**src/rtl/instr_fetch_unit.sv**
```systemverilog
// Instruction-fetch front end: program counter, writable instruction memory,
// fetched-instruction register and the register-address muxes for RA1/RA2.
module instr_fetch_unit #(
  parameter int unsigned ADDR_W   = 4,
  parameter int unsigned DATA_W   = 16,
  parameter int unsigned PC_RESET = 0
) (
  input  logic              CLK,
  input  logic              RST_N,
  input  logic              en,
  input  logic              pc_load,
  input  logic [ADDR_W-1:0] pc_in,
  input  logic              wr_en,
  input  logic [ADDR_W-1:0] wr_addr,
  input  logic [DATA_W-1:0] wr_data,
  input  logic [1:0]        RegSrc,
  output logic [ADDR_W-1:0] PC,
  output logic [DATA_W-1:0] RD,
  output logic              rd_valid,
  output logic [3:0]        RA1,
  output logic [2:0]        RA2
);

  localparam int unsigned DEPTH = 2 ** ADDR_W;

  logic [DATA_W-1:0] mem [DEPTH];

  // Program loading; the array has no reset so contents survive RST_N.
  always_ff @(posedge CLK) begin
    if (wr_en) begin
      mem[wr_addr] <= wr_data;
    end
  end

  // Fetch pipeline stage; reading mem here with the write above gives read-first behaviour.
  always_ff @(posedge CLK or negedge RST_N) begin
    if (!RST_N) begin
      PC       <= ADDR_W'(PC_RESET);
      RD       <= '0;
      rd_valid <= 1'b0;
    end else if (en) begin
      RD       <= mem[PC];
      rd_valid <= 1'b1;
      PC       <= pc_load ? pc_in : PC + ADDR_W'(1);
    end
  end

  // Register-specifier steering; RA1 select 1 addresses R15 (the PC register).
  always_comb begin
    RA1 = RegSrc[0] ? 4'd15 : {1'b0, RD[11:9]};
    RA2 = RegSrc[1] ? RD[8:6] : RD[5:3];
  end

endmodule

```
**config.mk**
```make
export PLATFORM = asap7
export DESIGN_NAME = instr_fetch_unit
export DESIGN_NICKNAME = d
export VERILOG_FILES = /design/src/rtl/instr_fetch_unit.sv
export SDC_FILE = /design/constraint.sdc
export NUM_CORES = 1
export LEC_CHECK = 0
export ABC_AREA = 1
export BUFFER_PORTS_ARGS = -buffer_cell BUFx2_ASAP7_75t_R
export CELL_PAD_IN_SITES_DETAIL_PLACEMENT = 0
export CELL_PAD_IN_SITES_GLOBAL_PLACEMENT = 2
export CORE_MARGIN = 0.5
export CORE_UTILIZATION = 44
export CORNER = BC
export DETAILED_ROUTE_END_ITERATION = 6
export PLACE_DENSITY = 0.85
export SLEW_MARGIN = 40
export SYNTH_ARGS = -nofsm -noshare
export SYNTH_HDL_FRONTEND = slang
export SYNTH_SLANG_ARGS = --single-unit
```
**constraint.sdc**
```tcl
# times in ps, capacitances in fF
create_clock -name CLK -period 310 [get_ports CLK]
set_input_delay 31 -clock CLK [delete_from_list [all_inputs] [get_ports CLK]]
set_output_delay 31 -clock CLK [all_outputs]
set_load 5 [all_outputs]
```
* Word-level counts from Yosys, hierarchy flattened
Memories as Yosys holds them, arrays and structs flattened. A register that Yosys moved wholly into a read port is not among the register bits. Cells that the tools add are included.
Storage, ports and cells: register bits 5, RAM bits 256, output and inout port bits 28, word-level logic and storage cells 10, memories kept 1
Memories:
- mem | words 16, bits a word 16, rd ports 1, clocked after Yosys merged registers in 1, wr ports 1, RTL line 26 | logic [DATA_W-1:0] mem [DEPTH];
Cells by class: add/subtract/negate cells 1, multiplexer cells 5, reductions and logical operators 1
Operator list (count):
- $mux 4 | 2
- $add 4x1->4 const B | 1
- $mux 3 | 1
- $mux 1 | 2
- $logic_not 1->1 | 1

* Longest topological paths before layout
Gate-level depths: netlist (run 1).
depth in word-level cells 2, depth in mapped cells 10, gate-level depth less buffers 8

* Worst setup path after synthesis (run 1)
No wires, ideal clock.
path type reg-to-reg, from register PC[0], to register RD[8] (read register of mem), data arrival time 155.3 ps, path slack 139.5 ps, stages on the path, launching flop included 9, path buffers 3, clock period less this slack 170.5 ps, cells stage by stage DFFASRHQNx1 > BUFx3 > INVx3 > BUFx3 > BUFx3 > AND2x2 > OAI21x1 > AOI21x1 > AOI21x1
RTL lines:
- from (decl) | RTL line 17 | output logic [ADDR_W-1:0] PC,
- from (signal assigned) | RTL line 38 | PC <= ADDR_W'(PC_RESET);
- from (signal assigned) | RTL line 44 | PC <= pc_load ? pc_in : PC + ADDR_W'(1);
- to (decl) | RTL line 18 | output logic [DATA_W-1:0] RD,

* Final worst setup path (run 1)
from register PC[0], to output PC[0]
No word-level cell between the ends.

==> results of run 1 <==
cells in the mapped netlist:
library cell and count:
AOI211x1 1, NOR2x1 199, NAND2x1 185, BUFx2 76
AO22x1 1, AOI21x1 140, INVx2 1, AND3x1 4
NOR2x2 2, DFFASRHQNx1 21, AO21x1 184, AND2x2 20
AOI22x1 33, BUFx5 1, OA21x2 108, BUFx4 1
BUFx4f 5, TIEHIx1 1, INVx3 2, DFFHQNx1 256
BUFx3 19, BUFx6f 4, NAND3x1 4, OAI21x1 76
INVx1 223
metrics by stage:
step	hold slack (ps)	cell area, um^2	util	total power, W	setup WS (ps)
after floorplan	14.1	196	-	0.00317	140
after global placement	38.1	201	0.459	0.00335	64.5
after detailed placement	38.0	201	0.459	0.00335	60.6
after CTS	1.76	213	0.488	0.00451	37.9
after global routing	0.321	213	0.488	0.00463	28.1
final	1.54	213	0.488	0.00449	38.8
flip-flops by register name (all words and copies together), names as in the netlist:
register,cells
PC,4
RD,16
mem,256
rd_valid,1
logic make-up (layout without fill, tap and decap cells):
family	count (synthesis)	count (layout)	share of synthesized area
buffers and inverters	332	440	0.0950
other	1	21	0.000224
DFF	277	277	0.423
AOI/OAI and AO/OA	543	543	0.294
and+or+nand+nor	414	414	0.188
where the power goes:
part           internal [W]  leakage (nW)  switching [W]
logic              0.000569          68.9       0.000795
clock network      0.000655          6.97       0.000501
registers           0.00182          41.4       0.000148
total               0.00304           117        0.00144
layer usage:
layer	wire (um)	up-vias	GRT usage
M7	0	-	0
M6	0	0	0
M5	89	0	0.0183
M4	379	96	0.0237
M3	2060	576	0.216
M2	1930	7427	0.294
M1	-	5162	-
layout make-up:
cell class,instances,area (um^2),share of cell area
clock buffer,61,8.40,0.0394
clock inverter,1,0.321,0.00151
inverter,226,9.97,0.0468
multi-input combinational,957,94.1,0.441
sequential,277,82.6,0.388
tap,154,4.49,0.0211
tie,21,0.919,0.00431
timing repair buffer,152,12.3,0.0579
how the worst min path moves through the flow:
stage	start	end	slack, ps	cells after the start
floorplan	RST_N	PC[0]	14	0
global placement	rd_valid	rd_valid	38	1
detailed placement	rd_valid	rd_valid	38	1
CTS	wr_data[3]	mem[4][3]	2	4
global route	RST_N	RD[9]	0.3	4
finish	RST_N	RD[9]	2	4
critical path: stages, from the launching register on:
cell,delay (ps)
DFFASRHQNx1,60
INVx3,14
BUFx3,48
BUFx2,33
repair_timing:
action | in CTS | in global routing
setup buffers | 0 | 0
endpoints found under the hold margin | 122 | 2
hold buffers | 51 | 1
==> impl_metrics.ini, run 1 <==
[synth]
yosysTopAreaCellShare = 0.382
synth-seq-cells = 277
syn_inst = 1567
ys_types = 25
syn_area_per_cell_um2 = 0.125
yosysTopAreaCell = DFFHQNx1
synth_area_um2 = 195
ys.warnings.count = 1
synth_area_leaders = DFFHQNx1 38%, NOR2x1 8.9%, AOI21x1 8.4%
ys_seq_area_frac = 0.423

[clock_tree]
clk_latency_ps = 72
cts_resized = 0
cts_root_buf = BUFx4
cts_inserted_buffers = 35
cts_sinks = 277
cts.clk_slew.worst_paths_ps = 12
tritoncts = done
cts.path.max_buffers = 3
htreeDepth = 2

[grt]
grt_pass1_wl_um = 6670
grt_remaining_overflow = 0
grt_max_degree = 41
track_usage = 0.113
grt_pass1_vias = 11500

[routing]
drc = 0
vias = 13300
wl_um = 4460
vias_per_cell = 7.17
wl_per_cell_um = 2.41
ant_nets = 0
dr.pass1.iters = 4
drt_iter0_markers = 201

[floorplanning]
die_w_um = 22.1
die_h_um = 22.1
rows = 77
core_um2 = 437
initial_core_util = 0.447
die_area_um2 = 487
num_io_pins = 59

[timing]
drv_slew = 0
relSlewSlack = 0.540
fin_crit_ps = 271
setup-tns-final_ps = 0
setup_viol_count_final = 0
fmaxAchievable_ghz = 3.69
min_period_over_period = 0.875
rsz0062_at_grt = false
fin_skew_ps = 4.44
final-hold-violation-count = 0
tightestPinTransition_ps = 147

[job]
cap_viol_max_count = 0

[setup_path]
required_ps = 279
r2r-start = PC[1]
crit_type = reg2out
start_kind = register
crit_arrival_ps = 240
crit-reg2reg-capture = RD[0]
startpoint = PC[0]
critPathCapture = PC[0]
cp_max_fo = 39
r2r_setup_slack_ps = 51
r2r_cells = 7
cp-end-kind = primary output

[placed_design]
place_inst = 1735
dp.final_hpwl_um = 2760
gp_congestion = 0.559
portBuffers = 58

[final_layout]
antenna_cells = 0
syn2layout_area_growth_pct = 9.14
drive_gt1_frac = 0.205
fin_cells = 1849
final_common_cell = DFFHQNx1
num-nets-final = 1701
nFillCells = 2363
final_cell_mix = 256 x DFFHQNx1, 222 x INVx1, 199 x NOR2x1, 185 x NAND2x1, 184 x AO21x1

[power_and_ir_drop]
vdd_ir_drop_max_uv = 4230
p_leak_nw = 117
power_density_nw_per_um2 = 21100

[worst_hold_path]
hp-class = in2async

[status]
status = completed
(Power assumes the default switching activity.)
==> run 2: changes to the inputs <==
--- a/config.mk
+++ b/config.mk
@@ -9,11 +9,13 @@
 export BUFFER_PORTS_ARGS = -buffer_cell BUFx2_ASAP7_75t_R
 export CELL_PAD_IN_SITES_DETAIL_PLACEMENT = 0
 export CELL_PAD_IN_SITES_GLOBAL_PLACEMENT = 2
-export CORE_MARGIN = 0.5
+export CORE_MARGIN = 1.5
 export CORE_UTILIZATION = 44
 export CORNER = BC
+export CTS_CLUSTER_SIZE = 14
 export DETAILED_ROUTE_END_ITERATION = 6
 export PLACE_DENSITY = 0.85
+export SKIP_LAST_GASP = 1
 export SLEW_MARGIN = 40
 export SYNTH_ARGS = -nofsm -noshare
 export SYNTH_HDL_FRONTEND = slang
==> impl_metrics.ini, run 2 (same netlist as run 1, synthesis figures left out) <==
[timing]
relSlewSlack = 0.474
tightestPinTransition_ps = 168
fmaxAchievable_ghz = 3.36
min_period_over_period = 0.961
drv_slew = 0
setup-tns-final_ps = 0
whs_ps = 7.37
fin_skew_ps = 4.49
fin_crit_ps = 298
rsz0062_at_grt = false
setup_viol_count_final = 0
final-hold-violation-count = 0

[clock_tree]
clk_latency_ps = 72
cts.path.max_buffers = 3
cts_inserted_buffers = 35
cts_sinks = 277
htreeDepth = 2
cts_root_buf = BUFx4
cts.clk_slew.worst_paths_ps = 12
tritoncts = done

[final_layout]
top_regs = mem x256, RD x16, PC x4
largest_register_ffs = 256
syn2layout_area_growth_pct = 8.95
num-nets-final = 1699
drive_gt1_frac = 0.204
largest-register = mem
antenna_cells = 0
nFillCells = 2380
final_common_cell = DFFHQNx1
postLayoutCoreUtil = 0.487
final_cell_mix = 256 x DFFHQNx1, 222 x INVx1, 199 x NOR2x1, 185 x NAND2x1, 184 x AO21x1

[floorplanning]
core_um2 = 437
rows = 77
die_w_um = 24.1
die_h_um = 24.1
num_io_pins = 59
initial_core_util = 0.447
die_area_um2 = 579

[setup_path]
timing.critical_path.cells = BUFx6f, BUFx3, AO21x1, AO21x1, NAND2x1, AOI21x1, AOI21x1
r2r_cells = 7
critPathCapture = RD[13]
startpoint = PC[0]
crit_arrival_ps = 354
cp_max_fo = 53
crit_type = reg2reg
required_ps = 366
path_buf_inv = 2
start_kind = register
worst_path_max_delay_cell = DFFASRHQNx1
crit-reg2reg-capture = RD[13]
r2r_setup_slack_ps = 12
cpLargestDelayFamily = buffers and inverters
path_depth = 7
r2r-start = PC[0]
cpPeakStageDelay_ps = 62
cp-end-kind = register

[routing]
wl_m2_um = 1910
dr.pass1.iters = 4
ant_nets = 0
vias = 13300
vias_per_cell = 7.20
drc = 0
wl_per_cell_um = 2.45
drt_iter0_markers = 217
wl_um = 4530
route.m4.wl_um = 340
wl_m3_um = 2180

[status]
status = completed

[placed_design]
portBuffers = 58
dp.final_hpwl_um = 2850
gp_congestion = 0.560

[worst_hold_path]
hp-class = in2reg

[job]
cap_viol_max_count = 0

[power_and_ir_drop]
vdd_ir_drop_max_uv = 5290
power_density_nw_per_um2 = 21100
p_leak_nw = 117

[grt]
track_usage = 0.0932
grt_remaining_overflow = 0
grt_pass1_vias = 11800
grt_pass1_wl_um = 6760
grt_max_degree = 54
run 2: worst min-delay path, stage by stage:
cell    delay, ps
BUFx2          11
BUFx2          13
BUFx2          18
OA21x2         18
run 2: through the flow:
| stage | area (um^2) | std cells | setup WS [ps] | total power [W] |
|---|---|---|---|---|
| floorplan | 196 | 1587 | 140 | 0.00317 |
| global route | 213 | 1846 | 10.6 | 0.00463 |
| finish | 213 | 1846 | 12.1 | 0.00449 |
| CTS | 213 | 1845 | 23.2 | 0.00451 |
| detailed placement | 200 | 1733 | 55.7 | 0.00335 |
| global placement | 200 | 1733 | 56.5 | 0.00335 |
run 2: metal layers:
layer,GRT usage,part of all wire
M2,0.227,0.42
M3,0.190,0.48
M4,0.0203,0.075
M5,0.0156,0.020
M6,0,0
M7,0,0
run 2: cell type report:
class	count	area, um^2	area share
clock buffer	60	8.46	0.0398
clock inverter	1	0.0729	0.000343
inverter	226	9.97	0.0469
multi-input combinational	957	94.1	0.442
sequential	277	82.6	0.388
tap	154	4.49	0.0211
tie	21	0.919	0.00432
timing repair buffer	150	12.2	0.0572
run 2: how the worst min path moves through the flow:
stage / startpoint / to / slack [ps] / cells after the start
2_1_floorplan: RST_N / PC[0] / 14 / 0
3_3_place_gp: rd_valid / rd_valid / 40 / 1
3_5_place_dp: rd_valid / rd_valid / 39 / 1
4_1_cts: wr_data[4] / mem[2][4] / 2 / 4
5_1_grt: wr_data[4] / mem[1][4] / 2 / 4
6_report: wr_data[15] / mem[2][15] / 7 / 4
run 2: power breakdown:
| group | switching (W) | internal (W) | leakage [nW] |
|---|---|---|---|
| Combinational | 0.000798 | 0.000568 | 68.9 |
| Clock | 0.000498 | 0.000661 | 7.03 |
| Sequential | 0.000150 | 0.00182 | 41.4 |
| Total | 0.00144 | 0.00305 | 117 |
run 2: timing repair:
item                      CTS  global route
hold endpoints to repair  122             1
resized for setup           0             0
setup buffers               0             0
hold buffers               51             1
==> run 3: changes to the inputs <==
--- a/config.mk
+++ b/config.mk
@@ -6,14 +6,14 @@
 export NUM_CORES = 1
 export LEC_CHECK = 0
 export ABC_AREA = 1
-export BUFFER_PORTS_ARGS = -buffer_cell BUFx2_ASAP7_75t_R
 export CELL_PAD_IN_SITES_DETAIL_PLACEMENT = 0
 export CELL_PAD_IN_SITES_GLOBAL_PLACEMENT = 2
 export CORE_MARGIN = 1.5
-export CORE_UTILIZATION = 44
+export CORE_UTILIZATION = 45
 export CORNER = BC
 export CTS_CLUSTER_SIZE = 14
 export DETAILED_ROUTE_END_ITERATION = 6
+export DONT_BUFFER_PORTS = 1
 export PLACE_DENSITY = 0.85
 export SKIP_LAST_GASP = 1
 export SLEW_MARGIN = 40
==> impl_metrics.ini, run 3 (same netlist as run 1, synthesis figures left out) <==
[status]
status = completed

[setup_path]
cp_max_fo = 21
crit_type = reg2out
cp-end-kind = primary output
crit_arrival_ps = 225
required_ps = 279
start_kind = register

[clock_tree]
cts.path.max_buffers = 3
cts_root_buf = BUFx4
clk_latency_ps = 73
cts_setup_buffers = 0
holdBufCountCts = 102
cts_inserted_buffers = 35
htreeDepth = 2
tritoncts = done
cts.clk_slew.worst_paths_ps = 12
cts_resized = 0
cts_sinks = 277

[final_layout]
register_area_um2 = 82.6
syn2layout_area_growth_pct = 8.42
final_common_cell = DFFHQNx1
antenna_cells = 0
nFillCells = 2324
multiInputGateArea_um2 = 94.1
drive_gt1_frac = 0.199
largest_register_ffs = 256
largest-register = mem
final_cell_mix = 256 x DFFHQNx1, 221 x INVx1, 199 x NOR2x1, 185 x NAND2x1, 184 x AO21x1
top_regs = mem x256, RD x16, PC x4
num-nets-final = 1687

[timing]
fin_crit_ps = 256
tightestPinTransition_ps = 140
relSlewSlack = 0.563
final-hold-violation-count = 0
fmaxAchievable_ghz = 3.91
whs_ps = 3.97
rsz0062_at_grt = false
setup-tns-final_ps = 0
fin_skew_ps = 5.07
setup_viol_count_final = 0
drv_slew = 0
min_period_over_period = 0.826

[routing]
dr.pass1.iters = 4
wl_um = 4650
vias = 13400
wl_per_cell_um = 2.54
drt_iter0_markers = 200
wl_m3_um = 2180
vias_per_cell = 7.32
wl_m2_um = 1970
drc = 0
ant_nets = 0
route.m4.wl_um = 372

[grt]
grt_max_degree = 58
grt_pass1_vias = 11800
track_usage = 0.0988
grt_pass1_wl_um = 6900
grt_remaining_overflow = 0

[power_and_ir_drop]
p_sw_frac = 0.322
power_switching_w = 0.00144
power_frac_comb = 0.302
power_density_nw_per_um2 = 21100
power.total_w = 0.00447
pwr-share-seq = 0.441
clkPwrFrac = 0.257
internal-power_w = 0.00303
p_leak_nw = 117
vdd_ir_drop_max_uv = 5450

[floorplanning]
die_area_um2 = 568
rows = 76
die_w_um = 23.8
core_um2 = 427
initial_core_util = 0.458
num_io_pins = 59
die_h_um = 23.8

[placed_design]
portBuffers = 0
gp_congestion = 0.550
dp.final_hpwl_um = 2840

[job]
cap_viol_max_count = 0

[worst_hold_path]
hp-class = in2async
-- run 3: cell types whose count changed in the layout (fill, tap and decap cells not counted) --
cell / change
BUFx8: +3
BUFx12: -1
INVx3: -1
INVx2: +1
BUFx2: -3
BUFx3: -5
BUFx4f: -6
BUFx6f: +1
INVx1: -1
-- run 3: routing by layer --
metal,GRT usage,share of wire,vias to the layer above
M7,0,0,-
M6,0,0,0
M5,0.0216,0.027,0
M4,0.0237,0.080,111
M3,0.196,0.47,595
M2,0.240,0.42,7576
M1,-,-,5133
-- run 3: critical path: stages, from the launching register on --
cell and delay (ps):
DFFASRHQNx1 71, BUFx3 30, INVx3 8, BUFx3 38
-- run 3: metrics by stage --
stage / area, um^2 / worst slack, ps / std cells / utilization
2_1_floorplan: 196 / 140 / 1587 / -
3_3_place_gp: 196 / 68.7 / 1669 / 0.459
3_5_place_dp: 196 / 63.9 / 1669 / 0.459
4_1_cts: 212 / 50.7 / 1832 / 0.496
5_1_grt: 212 / 44.2 / 1832 / 0.496
6_report: 212 / 54.0 / 1832 / 0.496
-- run 3: layout make-up --
class                           count  area share
Inverter                          226      0.0472
Tap cell                          152      0.0209
Multi-Input combinational cell    957       0.444
Clock buffer                       61      0.0397
Sequential cell                   277       0.390
Tie cell                           21     0.00434
Timing Repair Buffer              138      0.0533
-- run 3: final timing paths --
check	startpoint	endpoint	slack, ps	cells after the start
worst max-delay path	PC[1]	PC[1]	54	3
worst min-delay path	RST_N	RD[1]	4	3
worst max register to register	PC[1]	RD[1]	57	8
worst min register to register	rd_valid	rd_valid	40	1
max in group asynchronous	RST_N	rd_valid	286	3
min in group CLK	wr_data[4]	mem[0][4]	5	3
-- run 3: power by group through the flow --
stage / clock network [W] / logic (W) / registers [W]
after CTS: 0.00116 / 0.00135 / 0.00197
after floorplan: 0 / 0.00118 / 0.00199
after detailed placement: 0 / 0.00128 / 0.00201
final: 0.00115 / 0.00135 / 0.00197
after global placement: 0 / 0.00128 / 0.00201
after global routing: 0.00120 / 0.00142 / 0.00198
